--- src/rtl/inst_fetch_unit.sv ---
// rtl/inst_fetch_unit.sv - PC register, instruction-memory requester and decoder handoff with redirect handling
module inst_fetch_unit #(
    parameter logic [31:0] RESET_PC = 32'h0000_0000
) (
    input  logic        clk,
    input  logic        rst_n,
    output logic        im_req,
    output logic [31:0] im_addr,
    input  logic        im_ack,
    input  logic [31:0] im_rdata,
    output logic [31:0] instruction,
    output logic [31:0] inst_pc,
    output logic        inst_valid,
    input  logic        inst_ready,
    input  logic        redirect,
    input  logic [1:0]  pc_mux_sel,
    input  logic        branch_taken,
    input  logic [31:0] ctl_pc,
    input  logic [15:0] imm,
    input  logic [25:0] jump_index
);

    localparam logic [1:0] S_IDLE = 2'd0;
    localparam logic [1:0] S_REQ  = 2'd1;
    localparam logic [1:0] S_HOLD = 2'd2;
    localparam logic [1:0] S_DROP = 2'd3;

    logic [1:0]  state;
    logic [31:0] fetch_pc;
    logic [31:0] pend_pc;
    logic        eff_redirect;
    logic [31:0] ctl_pc_next;
    logic [31:0] branch_target;
    logic [31:0] jump_target;
    logic [31:0] target;

    // Only jumps and taken branches change the fetch stream; everything else is a no-op pulse.
    always_comb begin
        eff_redirect  = redirect &&
                        ((pc_mux_sel == 2'b10) || ((pc_mux_sel == 2'b01) && branch_taken));
        ctl_pc_next   = ctl_pc + 32'd4;
        branch_target = ctl_pc_next + {{14{imm[15]}}, imm, 2'b00};
        jump_target   = {ctl_pc_next[31:28], jump_index, 2'b00};
        target        = (pc_mux_sel == 2'b10) ? jump_target : branch_target;
    end

    assign im_req     = (state == S_REQ) || (state == S_DROP);
    assign im_addr    = fetch_pc;
    assign inst_valid = (state == S_HOLD);

    always_ff @(posedge clk or negedge rst_n) begin
        if (!rst_n) begin
            state       <= S_IDLE;
            fetch_pc    <= RESET_PC;
            pend_pc     <= 32'd0;
            instruction <= 32'd0;
            inst_pc     <= 32'd0;
        end else begin
            case (state)
                S_IDLE: state <= S_REQ;
                S_REQ: begin
                    if (im_ack) begin
                        if (eff_redirect) begin
                            fetch_pc <= target;
                        end else begin
                            instruction <= im_rdata;
                            inst_pc     <= fetch_pc;
                            fetch_pc    <= fetch_pc + 32'd4;
                            state       <= S_HOLD;
                        end
                    end else if (eff_redirect) begin
                        pend_pc <= target;
                        state   <= S_DROP;
                    end
                end
                // Wrong-path request stays on the bus until memory completes it.
                S_DROP: begin
                    if (im_ack) begin
                        fetch_pc <= eff_redirect ? target : pend_pc;
                        state    <= S_REQ;
                    end else if (eff_redirect) begin
                        pend_pc <= target;
                    end
                end
                S_HOLD: begin
                    if (eff_redirect) begin
                        fetch_pc <= target;
                        state    <= S_REQ;
                    end else if (inst_ready) begin
                        state <= S_REQ;
                    end
                end
                default: state <= S_IDLE;
            endcase
        end
    end

endmodule

--- config.mk ---
export PLATFORM = ihp-sg13g2
export DESIGN_NAME = inst_fetch_unit
export DESIGN_NICKNAME = d
export VERILOG_FILES = /design/src/rtl/inst_fetch_unit.sv
export SDC_FILE = /design/constraint.sdc
export NUM_CORES = 1
export LEC_CHECK = 0
export ABC_AREA = 1
export BUFFER_PORTS_ARGS = -buffer_cell sg13g2_buf_4
export CORE_ASPECT_RATIO = 0.75
export CORE_MARGIN = 20
export CORE_UTILIZATION = 41
export DETAILED_ROUTE_END_ITERATION = 7
export HOLD_SLACK_MARGIN = 0.06
export PLACE_DENSITY = 0.66
export SYNTH_ARGS = -nofsm -noshare
export SYNTH_HDL_FRONTEND = slang
export SYNTH_SLANG_ARGS = --single-unit
--- constraint.sdc ---
create_clock -name clk -period 3.3 [get_ports clk]
set_input_delay 0.33 -clock clk [delete_from_list [all_inputs] [get_ports clk]]
set_output_delay 0.33 -clock clk [all_outputs]
set_load 0.005 [all_outputs]
Word-level counts from Yosys, hierarchy flattened:

Index checks and enable logic that the tools add are counted.

* flip-flop bits (word level): 130
* input bits: 114
* logic and storage cells: 46
* output and inout port bits: 98

* equality and inequality tests: 11
* multiplexer cells: 14
* reduce and logical (&&, ||, !) cells: 11
* add/subtract/negate cells: 3
* bitwise operators: 2

Operators by type and width (number)
* $mux W32: 6
* $pmux W32 S3: 1
* $add A32 B3 Y32 const B: 2
* $add A32 B32 Y32: 1
* $mux W2: 6
* $pmux W2 S4: 1
* $reduce_and A4 Y1: 2
* $eq A2 B2 Y1 const B: 3
* $ne A3 B3 Y1 const B: 2
* $eq A2 B1 Y1 const B: 2
* $ne A2 B2 Y1 const B: 2
* $ne A3 B1 Y1 const B: 1
* $reduce_and A3 Y1: 1
* $reduce_bool A3 Y1: 1
* $logic_and A1 B1 Y1: 2
* $logic_not A2 Y1: 1
* $logic_or A1 B1 Y1: 2
* $ne A2 B1 Y1 const B: 1
* $not A1 Y1: 2
* $reduce_and A2 Y1: 1
* $reduce_or A2 Y1: 1

Longest topological paths before layout:

Gate-level depths: netlist (run 1).

* depth in word-level cells: 7
* mapped depth: 50
* gate-level depth less buffers: 50

Worst setup path after synthesis (run 1):

Ideal clock, no wire load.

* kind: input to register
* start point: input port ctl_pc[3]
* end point: register fetch_pc[31] (netlist: im_addr[31])
* library setup time: 0.118 ns
* arrival time: 3.089 ns
* slack: 0.093 ns
* path buffers: 0
* cell stages on the path: 37
* required time: 3.182 ns
* cells stage by stage: nand2_2 nor2_2 nand4_1 inv_2 nand3_1 nor2_2 nand4_1 nor2b_2 nand2_2 nor2b_2 nand2_2 nor2_2 nand2_2 nor2_2 nand2_2 nor2b_2 nand3_1 nor2_2 nand2_2 nor2_2 xor2_1 xnor2_1 nor2_2 nand2_2 nand2_2 nand2_2 nand2_2 nand2_2 nand2_2 nand2_1 nand2_2 nand3_1 nand2_2 nand2_2 nand2_2 nor2_2 nor2_2

* longest elaborated chain between the ends: 6
* elaborated cells between the ends (all ways): 9
* classes of those cells: add/sub (2); mux (7)

Ends and longest elaborated chain
* from (decl): line 18 `input logic [31:0] ctl_pc,`
* $add A32 B3 Y32 (*): line 41 `ctl_pc_next = ctl_pc + 32'd4;`
* $add A32 B32 Y32: line 42 `branch_target = ctl_pc_next + {{14{imm[15]}}, imm, 2'b00};`
* $mux W32 (*): line 44 `target = (pc_mux_sel == 2'b10) ? jump_target : branch_target;`
* $mux W32, on equally long branches: line 86, 63
* $mux W32, on equally long branches: line 78, 62
* $pmux W32 S3 (*): line 59 `case (state)`
* to (signal assigned): line 64 `fetch_pc <= target;`
* to (signal assigned): line 79 `fetch_pc <= eff_redirect ? target : pend_pc;`
* to (signal assigned): line 87 `fetch_pc <= target;`
* to (decl): line 29 `logic [31:0] fetch_pc;`

Every way passes the cells marked *; elsewhere a longest branch is shown, timed or not. The select of a mux whose other input is x is not followed.
A chain may end at the register's enable or synchronous reset.

Final worst setup path (run 1):

* start point: input port ctl_pc[2]
* end point: register fetch_pc[30] (netlist: im_addr[30])

Same word-level chain as after synthesis.

==> results of run 1 <==
[layout by cell type, fill, tap and decap left out]
cell and count:
a21o_1 1, a21oi_1 111, a21oi_2 8, a221oi_1 1
a22oi_1 38, and2_1 17, buf_1 154, buf_16 18
buf_2 4, buf_4 210, buf_8 33, dfrbpq_1 129
dfrbpq_2 1, inv_1 111, inv_2 16, inv_4 2
inv_8 1, mux2_1 35, nand2_1 166, nand2_2 35
nand2b_1 16, nand2b_2 1, nand3_1 58, nand4_1 3
nor2_1 121, nor2_2 32, nor2b_1 14, nor2b_2 6
nor3_1 2, nor4_1 6, o21ai_1 73, or2_1 1
xnor2_1 53, xor2_1 8
[power groups by stage]
| stage | registers (W) | logic (W) | clock network, W |
|---|---|---|---|
| after global placement | 0.00342 | 0.00251 | 0 |
| final | 0.00342 | 0.00255 | 0.00202 |
| after floorplan | 0.00337 | 0.00136 | 0 |
| after CTS | 0.00342 | 0.00255 | 0.00203 |
| after detailed placement | 0.00343 | 0.00253 | 0 |
| after global routing | 0.00348 | 0.00283 | 0.00212 |
[cell families (layout without fill, tap and decap cells)]
group / count (synthesis) / count (layout)
buf+inv: 182 / 549
mux: 35 / 35
compound gates: 232 / 232
xor+xnor: 61 / 61
simple gates: 478 / 478
flops: 130 / 130
[final timing paths]
path                                    startpoint                           to  slack [ns]  cells past startpoint
setup / recovery                         ctl_pc[2]      im_addr[30]$_DFFE_PN0P_        0.14                     39
hold / removal                        im_rdata[29]  instruction[29]$_DFFE_PN0P_        0.16                      2
setup reg to reg            im_addr[3]$_DFFE_PN0P_      im_addr[30]$_DFFE_PN0P_        0.25                     49
hold reg to reg            pend_pc[20]$_DFFE_PN0P_      pend_pc[20]$_DFFE_PN0P_        0.30                      2
max in group asynchronous                    rst_n  instruction[19]$_DFFE_PN0P_        2.22                      5
min in group asynchronous                    rst_n       inst_pc[1]$_DFFE_PN0P_        0.17                      1
[per-stage QoR]
| step | instances | cell area [µm²] | hold WS, ns |
|---|---|---|---|
| 6_report | 1485 | 20700 | 0.156 |
| 5_1_grt | 1485 | 20700 | 0.126 |
| 4_1_cts | 1449 | 20200 | 0.126 |
| 3_5_place_dp | 1397 | 18700 | 0.295 |
| 3_3_place_gp | 1397 | 18700 | 0.293 |
| 2_1_floorplan | 1118 | 15400 | 0.279 |
[state kept, by name, indices dropped and copies added, names as in the netlist]
name / flops
pend_pc: 32
state: 2
inst_pc: 32
im_addr: 32
instruction: 32
[timing repair]
item | in CTS | in global routing
setup buffers | 1 | 36
gates resized for setup | 3 | 41
pin swaps | 1 | 31
setup endpoints to repair | 2 | 12
[metal layers]
layer	part of all wire (%)	vias to the layer above	GRT usage, %
Metal2	53	3666	22.0
Metal4	1.6	0	0
Metal5	0	-	0
Metal3	45	122	14.3
Metal1	-	4470	-
[area by class of cell]
class | count | area, µm² | area share [%]
Multi-Input combinational cell | 806 | 7730 | 37.4
Sequential cell | 130 | 6370 | 30.8
Timing Repair Buffer | 370 | 4290 | 20.8
Clock buffer | 49 | 1500 | 7.28
Inverter | 128 | 749 | 3.63
Clock inverter | 2 | 10.9 | 0.0527
==> results.md, run 1 <==
* WL Metal2 at 19600 µm
* N_taps at 0
* Area Overhead vs Synth at 34.5%
* Pwr Total at 0.00798 W
* Iteration-0 DRC Markers at roughly 370
* Largest delay share family, worst path: simple AND/OR/NAND/NOR gates
* Worst VDD drop at roughly 7.5 mV
* Clk_skew at 0.0106 ns
* CP Max Fanout at 4
* Period utilization at 95.9%
* P_leak at 1120 nW
* Combinational Power Share at between 30% and 40%
* DR WL Metal4 at 600 µm
* Simple-Gate Fraction of Synth Area at 25.2%
* Fraction of layout cells with a size suffix above 1 at 24.7%
* WS Path Type: in2reg
* Clk root buf: buf_8
* Compound-cell area share of the yosys netlist at between 10% and 20%
* Sw Ratio at 26.6%
* Final hold violation count at 0
* GP Congestion at approximately 0.53
* Fill cell count at about 2.1k
* Min-delay worst type: in2reg
* Minimum clock period at 3.16 ns
* N_diodes at 0
* CP Capture Type: flop
* Xor/xnor share of the synthesized area at 5.76%
* Most common library cells after synthesis: nand2_1, nor2_1, dfrbpq_1, a21oi_1, inv_1
* Max-fanout violation count at 1
* Fmax at about 320 MHz
* Total CTS buffers at 49
* Worst slew margin at 81.7%
* RSZ-0062 raised after global routing: true
* Wire length on Metal3 at 16500 µm
* P_int at approximately 0.0059 W
* Vias in the first global route at 8584
* Syn_area_per_cell at 13.7 µm²
* Final Worst Setup Slack at approximately 0.14 ns
* Failing checks: fanout limit
* Largest area contributor in the netlist: dfrbpq_1
* Synthesized netlist cell count at ~1.1k
* Clock buffer depth at 3
* TritonCTS clock tree: built
* Most used DFF post-synth: dfrbpq_1
* Nets at 1599
* Netlist Area Pre-Place at around 0.015 mm²
* Top cells by area, synth: dfrbpq_1, nand2_1, a21oi_1
* Worst Path Buf+Inv at 6
* Max stage delay on crit path at roughly 0.18 ns
* Number of distinct library cells after synthesis at 31
* WL per Instance at 24.8 µm
* Post-synthesis sequential area ratio at between 40% and 50%
* Net Switching at around 0.0021 W
* Flop pwr share at a little over two fifths
* Critical Path AT at roughly 3.4 ns
* Die H at 208 µm
* First-pass GRT wire length at 56900 µm
* Vias/cell at 5.56
* Via count at 8258
* Clk network pwr share at about a quarter
* IO buf count at approximately 210
* Num rows at 43
* Synth warn at 1
* Mux cell area share after synthesis at 4.13%
* Initial core utilization at around 42%
* Post-route ant nets at 0
* Final Max Slew Viols at 0
* Clock sinks at between 100 and 150
* Critical Path Source Type: input port
* CP max-delay cell: xor2_1
* Max-Cap Viols at 0
* Die Wd at 264 µm
* H-tree levels at 5
* Net count after synthesis at 1232
* Status: finished, violations left
* CP required at 3.55 ns
* Dpl hpwl at 29900 µm
* Worst-Margin Slew at 0.458 ns
* 1st-pass router iterations at 4
* Clock Pin Slew Worst Setup and Hold Paths at about 0.03 ns
* Core ar. at around 0.036 mm²
* Post-route DRC at 0
* Initial antenna violation count at 0
* Power density over the cells at 386 mW/mm²
* #FFs+latches synth at 130
* Hold_buf cts at 0
* Total gr overflow at 0
* Total length of routed wires at 36800 µm
* Fin Setup TNS at 0 ns
* Worst skew pair latency at ~0.37 ns
* Most common cell in the synthesized netlist: nand2_1
* DP Worst Slack at -0.281 ns
* Full die area at 0.0547 mm²
* Combinational family with the most area after synthesis: simple AND/OR/NAND/NOR gates
* Num ports at 212
* Synth top area share at 41.5%
* Setup Viol. Count Final at 0
* Total GRT Usage at 8.86%
* Final core utilization at 56.9%
* Pin count of the biggest net entering global routing at 17
No activity file was read; power rests on OpenSTA's default activity.
==> run 2, diff against run 1 <==
--- a/config.mk
+++ b/config.mk
@@ -6,6 +6,7 @@
 export NUM_CORES = 1
 export LEC_CHECK = 0
 export ABC_AREA = 1
+export ABC_CLOCK_PERIOD_IN_PS = 3300
 export BUFFER_PORTS_ARGS = -buffer_cell sg13g2_buf_4
 export CORE_ASPECT_RATIO = 0.75
 export CORE_MARGIN = 20
@@ -13,6 +14,7 @@
 export DETAILED_ROUTE_END_ITERATION = 7
 export HOLD_SLACK_MARGIN = 0.06
 export PLACE_DENSITY = 0.66
+export RECOVER_POWER = 25
 export SYNTH_ARGS = -nofsm -noshare
 export SYNTH_HDL_FRONTEND = slang
 export SYNTH_SLANG_ARGS = --single-unit
==> run 2 against run 1 <==
Against the previous run:
- the run still ends with fanout limit unresolved
- global-route usage unchanged
- clock power about the same
- design area about the same
- register-to-register slack about the same
- clock skew about the same
- power about the same
- first-iteration DRC count unchanged
- sequential cell count unchanged
- core utilization about the same
- combinational power about the same
- largest cell class unchanged
==> results.md, run 2 (synthesized netlist as in run 1, its figures left out) <==
* Worst-Margin Slew at 0.458 ns (unchanged)
* Area Overhead vs Synth at 34.4% (about the same)
* Final hold violation count at 0 (unchanged)
* Hold path start: im_rdata[29]
* Vias in the first global route at 8584 (unchanged)
* IO buf count at 211 (unchanged)
* Worst VDD drop at 7.46 mV (about the same)
* Initial antenna violation count at 0 (unchanged)
* Critical Path AT at 3.41 ns (about the same)
* Pwr Total at 0.00798 W (about the same)
* Most common cell after layout, fill and taps aside: buf_4
* Worst slew margin at 81.7% (unchanged)
* N_diodes at 0 (unchanged)
* Sw Ratio at 26.6% (about the same)
* Clk_skew at 0.0106 ns (+0.000000100 ns)
* Clock Pin Slew Worst Setup and Hold Paths at 0.03 ns (about the same)
* Failing checks: fanout limit
* RSZ-0062 raised after global routing: true
* R2r worst-path depth at 49 (unchanged)
* Fin Setup TNS at 0 ns (unchanged)
* Final core utilization at 56.9% (about the same)
* H-tree levels at 5 (unchanged)
* Fmax at 316 MHz (about the same)
* Fill cell count at 2080 (+0.096%)
* Final Worst Setup Slack at 0.135 ns (-0.0000110 ns)
* First-pass GRT wire length at 56900 µm (unchanged)
* WL per Instance at 24.8 µm (about the same)
* Post-route DRC at 0 (unchanged)
* Power density over the cells at 387 mW/mm² (about the same)
* Dpl hpwl at 29900 µm (unchanged)
* Largest delay share family, worst path: simple AND/OR/NAND/NOR gates
* Worst skew pair latency at 0.37 ns (about the same)
* Setup Viol. Count Final at 0 (unchanged)
* Max-fanout violation count at 1 (unchanged)
* Commonest cells after routing, fill and taps aside: buf_4, nand2_1, buf_1
* TritonCTS clock tree: built
* Total GRT Usage at 8.86% (unchanged)
* Clk root buf: buf_8
* P_leak at 1120 nW (about the same)
* CP Max Fanout at 4 (unchanged)
* Max-Cap Viols at 0 (unchanged)
* Die H at 208 µm (unchanged)
* CP max-delay cell: xor2_1
* Die Wd at 264 µm (unchanged)
* DP Worst Slack at -0.281 ns (unchanged)
* WS Path Type: in2reg
* Status: finished, violations left
* Core ar. at 0.0363 mm² (unchanged)
* Num ports at 212 (unchanged)
* Clock buffer depth at 3 (unchanged)
* Iteration-0 DRC Markers at 366 (unchanged)
* Max stage delay on crit path at 0.18 ns (about the same)
* Post-route ant nets at 0 (unchanged)
* Flop pwr share at 42.8% (about the same)
* Full die area at 0.0547 mm² (unchanged)
* Worst setup path startpoint: ctl_pc[2]
* CP required at 3.55 ns (about the same)
* Total CTS buffers at 49 (unchanged)
* N_taps at 0 (unchanged)
* Final Max Slew Viols at 0 (unchanged)
* Fraction of layout cells with a size suffix above 1 at 24.6% (-0.13 points)
* Hold_buf cts at 0 (unchanged)
* Via count at 8262 (+0.048%)
* Num rows at 43 (unchanged)
* Worst Path Buf+Inv at 6 (unchanged)
* P_int at 0.00586 W (about the same)
* Net Switching at 0.00212 W (about the same)
* Nets at 1599 (unchanged)
* Period utilization at 95.9% (about the same)
* 1st-pass router iterations at 4 (unchanged)
* Minimum clock period at 3.16 ns (+0.0000110 ns)
* Hold Path Stages at 2 (unchanged)
* Combinational Power Share at 31.9% (about the same)
* Initial core utilization at 42.3% (unchanged)
* Min-delay worst type: in2reg
* GP Congestion at 0.533 (unchanged)
* Critical Path Source Type: input port
* Critical path depth in cells at 39 (unchanged)
* R2R Path Start: im_addr[3]$_DFFE_PN0P_
* Clock sinks at 130 (unchanged)
* Total gr overflow at 0 (unchanged)
* Clk network pwr share at 25.3% (about the same)
* Pin count of the biggest net entering global routing at 17 (unchanged)
* Total length of routed wires at 36800 µm (about the same)
* CP Capture Type: flop
* Vias/cell at 5.56 (about the same)
-- run 2: worst paths after layout --
path,slack (ns),end
setup / recovery,0.14,im_addr[30]$_DFFE_PN0P_
max in group asynchronous,2.04,instruction[19]$_DFFE_PN0P_
hold reg to reg,0.30,pend_pc[20]$_DFFE_PN0P_
setup reg to reg,0.25,im_addr[30]$_DFFE_PN0P_
hold / removal,0.16,instruction[29]$_DFFE_PN0P_
min in group asynchronous,0.27,inst_pc[1]$_DFFE_PN0P_
-- run 2: repair_timing --
item | 4_1_cts | 5_1_grt
pin swaps | 1 | 31
endpoints found under the setup margin | 2 | 12
cloned | 0 | 0
gates resized for setup | 3 | 41
setup buffers | 1 | 36
-- run 2: final cells by class --
cell class	instances	area (µm²)	share of cell area, %
clock buffers	49	1500	7.29
clock inverters	2	10.9	0.0527
inverters	128	749	3.63
multi-input cells	806	7730	37.4
flip-flops and latches	130	6370	30.9
repair buffers	370	4280	20.7
-- run 2: through the flow --
step	hold WS, ns	cells	instance area [µm²]
floorplan	0.279	1118	15400
global placement	0.293	1397	18700
detailed placement	0.295	1397	18700
CTS	0.126	1449	20200
global route	0.126	1485	20600
finish	0.156	1485	20600
-- run 2: metal layers --
metal	track usage, %	vias up	routed length [µm]
Metal1	-	4470	-
Metal2	22.0	3670	19600
Metal3	14.3	122	16500
Metal4	0	0	600
Metal5	0	-	0
-- run 2: worst register-to-register path: cells and delay by family, from the launching register on --
| kind | cells | stage delay (ns) |
|---|---|---|
| DFF | 1 | 0.19 |
| buffers and inverters | 18 | 0.81 |
| and+or+nand+nor | 27 | 1.59 |
| AOI/OAI and AO/OA | 4 | 0.31 |
-- run 2: power groups by stage --
stage          registers [W]  logic, W  clock network [W]
2_1_floorplan        0.00337   0.00136                  0
3_3_place_gp         0.00342   0.00251                  0
3_5_place_dp         0.00343   0.00253                  0
4_1_cts              0.00342   0.00255            0.00203
5_1_grt              0.00348   0.00283            0.00212
6_report             0.00342   0.00255            0.00202
==> run 3, diff against run 2 <==
--- a/config.mk
+++ b/config.mk
@@ -9,7 +9,6 @@
 export ABC_CLOCK_PERIOD_IN_PS = 3300
 export BUFFER_PORTS_ARGS = -buffer_cell sg13g2_buf_4
 export CORE_ASPECT_RATIO = 0.75
-export CORE_MARGIN = 20
 export CORE_UTILIZATION = 41
 export DETAILED_ROUTE_END_ITERATION = 7
 export HOLD_SLACK_MARGIN = 0.06
==> run 3 against run 2 <==
Against the previous run:
- the flow still finishes with violations (fanout limit)
- global-route usage up 0.23 points
- register-to-register slack about the same
- highest routed layer unchanged
- design area down 0.48%
- power about the same
- die area down 4.3%
- clock power about the same
- sequential cell count unchanged
- first-iteration DRC count down 2.2%
- sequential share of layout area up 0.16 points
==> results.md, run 3 (synthesized netlist as in run 1, its figures left out) <==
* Status: finished, violations left
* Failing checks: fanout limit
* N_diodes at 0 (unchanged)
* Total gr overflow at 0 (unchanged)
* Pwr Total at 0.00798 W (about the same)
* Vias in the first global route at 8786 (+2.4%)
* IO buf count at 211 (unchanged)
* Total GRT Usage at 9.10% (+0.23 points)
* Clock buffer depth at 3 (unchanged)
* Reg area at 0.00637 mm² (about the same)
* Minimum clock period at 3.04 ns (-0.129 ns)
* CP required at 3.55 ns (about the same)
* Full die area at 0.0524 mm² (-4.3%)
* Via count at 8291 (+0.35%)
* TritonCTS clock tree: built
* Clk root buf: buf_8
* DR WL Metal4 at 1030 µm (+72%)
* P_leak at 1120 nW (+0.42%)
* Total length of routed wires at 36600 µm (-0.41%)
* Post-route DRC at 0 (unchanged)
* Worst-Margin Slew at 0.466 ns (+0.00742 ns)
* Max stage delay on crit path at 0.19 ns (about the same)
* Die H at 203 µm (-2.4%)
* Crit-path most repeated cell: nor2_2
* WL Metal2 at 19100 µm (-2.5%)
* RSZ-0062 raised after global routing: true
* H-tree levels at 5 (unchanged)
* Num ports at 212 (unchanged)
* CP Max Fanout at 3 (-1)
* Clock Pin Slew Worst Setup and Hold Paths at 0.03 ns (about the same)
* Clock sinks at 130 (unchanged)
* GP Congestion at 0.512 (-3.9%)
* WS Path Type: reg2reg
* Vias/cell at 5.60 (+0.62%)
* Max-fanout violation count at 1 (unchanged)
* Fmax at 329 MHz (+4.2%)
* Clk_skew at 0.00578 ns (-0.00483 ns)
* Pin count of the biggest net entering global routing at 17 (unchanged)
* Num rows at 43 (unchanged)
* Core ar. at 0.0363 mm² (unchanged)
* Setup Viol. Count Final at 0 (unchanged)
* WL per Instance at 24.7 µm (-0.14%)
* Post-route ant nets at 0 (unchanged)
* Iteration-0 DRC Markers at 358 (-2.2%)
* DP Worst Slack at -0.162 ns (+0.118 ns)
* Critical Path Source Type: flop
* Initial core utilization at 42.3% (unchanged)
* Hold_buf cts at 0 (unchanged)
* Area Overhead vs Synth at 33.7%
* Nets at 1595 (-0.25%)
* N_taps at 0 (unchanged)
* Power density over the cells at 389 mW/mm² (+0.53%)
* Wire length on Metal3 at 16400 µm (-0.62%)
* First-pass GRT wire length at 56900 µm (unchanged)
* Fraction of layout cells with a size suffix above 1 at 24.0% (-0.61 points)
* Critical Path AT at 3.28 ns (-0.13 ns)
* Worst VDD drop at 18.3 mV (+150%)
* Min-delay worst type: in2reg
* Final Worst Setup Slack at 0.264 ns (+0.129 ns)
* Dpl hpwl at 29900 µm (-0.15%)
* Total CTS buffers at 49 (unchanged)
* Final hold violation count at 0 (unchanged)
* Initial antenna violation count at 0 (unchanged)
* Final Max Slew Viols at 0 (unchanged)
* 1st-pass router iterations at 4 (unchanged)
* Most common cell after layout, fill and taps aside: buf_4
* Die Wd at 259 µm (-1.9%)
* Period utilization at 92.0% (-3.9 points)
* Max-Cap Viols at 0 (unchanged)
* Worst slew margin at 81.4% (-0.30 points)
* Multi-input logic area at 0.00768 mm² (-0.56%)
* Worst skew pair latency at 0.36 ns (about the same)
* CP max-delay cell: dfrbpq_1
* CP Capture Type: flop
* Fill cell count at 2067 (-0.63%)
* Commonest cells after routing, fill and taps aside: buf_4, nand2_1, buf_1
## run 3: worst max-delay path: cells and delay by family, from the launching register on
family                    cells  cell delay [ns]
and+or+nand+nor              31             1.81
buffers and inverters        17             0.72
DFF                           1             0.19
xor gates and xnor gates      1             0.08
AOI/OAI and AO/OA             1             0.08
## run 3: metal layers
layer / global-route usage (%) / vias up / part of all wire (%)
Metal1: - / 4460 / -
Metal2: 21.9 / 3714 / 52
Metal3: 15.0 / 117 / 45
Metal4: 0.0647 / 0 / 2.8
Metal5: 0 / - / 0
## run 3: final timing paths
path / startpoint / to / slack, ns / cells after the start
min in group asynchronous: rst_n / instruction[31]$_DFFE_PN0P_ / 0.28 / 1
hold reg to reg: pend_pc[4]$_DFFE_PN0P_ / pend_pc[4]$_DFFE_PN0P_ / 0.30 / 2
setup reg to reg: im_addr[2]$_DFFE_PN0P_ / im_addr[31]$_DFFE_PN0P_ / 0.26 / 50
setup / recovery: im_addr[2]$_DFFE_PN0P_ / im_addr[31]$_DFFE_PN0P_ / 0.26 / 50
max in group asynchronous: rst_n / pend_pc[22]$_DFFE_PN0P_ / 2.18 / 4
hold / removal: im_rdata[27] / instruction[27]$_DFFE_PN0P_ / 0.16 / 2
## run 3: where the power goes
group          switching [W]  total [W]  internal [W]
logic                0.00127    0.00254       0.00127
clock network       0.000588    0.00202       0.00144
registers           0.000266    0.00342       0.00315
total                0.00213    0.00798       0.00585
## run 3: layout make-up
| cell class | instances | area share [%] |
|---|---|---|
| multi-input combinational | 806 | 37.4 |
| clock buffer | 49 | 7.32 |
| timing repair buffer | 366 | 20.6 |
| sequential | 130 | 31.0 |
| inverter | 128 | 3.66 |
| clock inverter | 2 | 0.0530 |
## run 3: timing repair
item	CTS	global route
hold endpoints to repair	0	0
cloned	0	0
pin swaps	1	12
setup endpoints to repair	2	8
gates resized for setup	4	30
setup buffers	1	25
## run 3: metrics by stage
stage	util (%)	instances	setup TNS, ns	instance area [µm²]	hold slack, ns
floorplan	-	1118	0	15400	0.279
global placement	51.6	1404	0	18700	0.289
global route	56.6	1481	-0.0857	20500	0.119
CTS	55.8	1456	0	20200	0.130
finish	56.6	1481	0	20500	0.157
detailed placement	51.6	1404	-0.713	18700	0.296
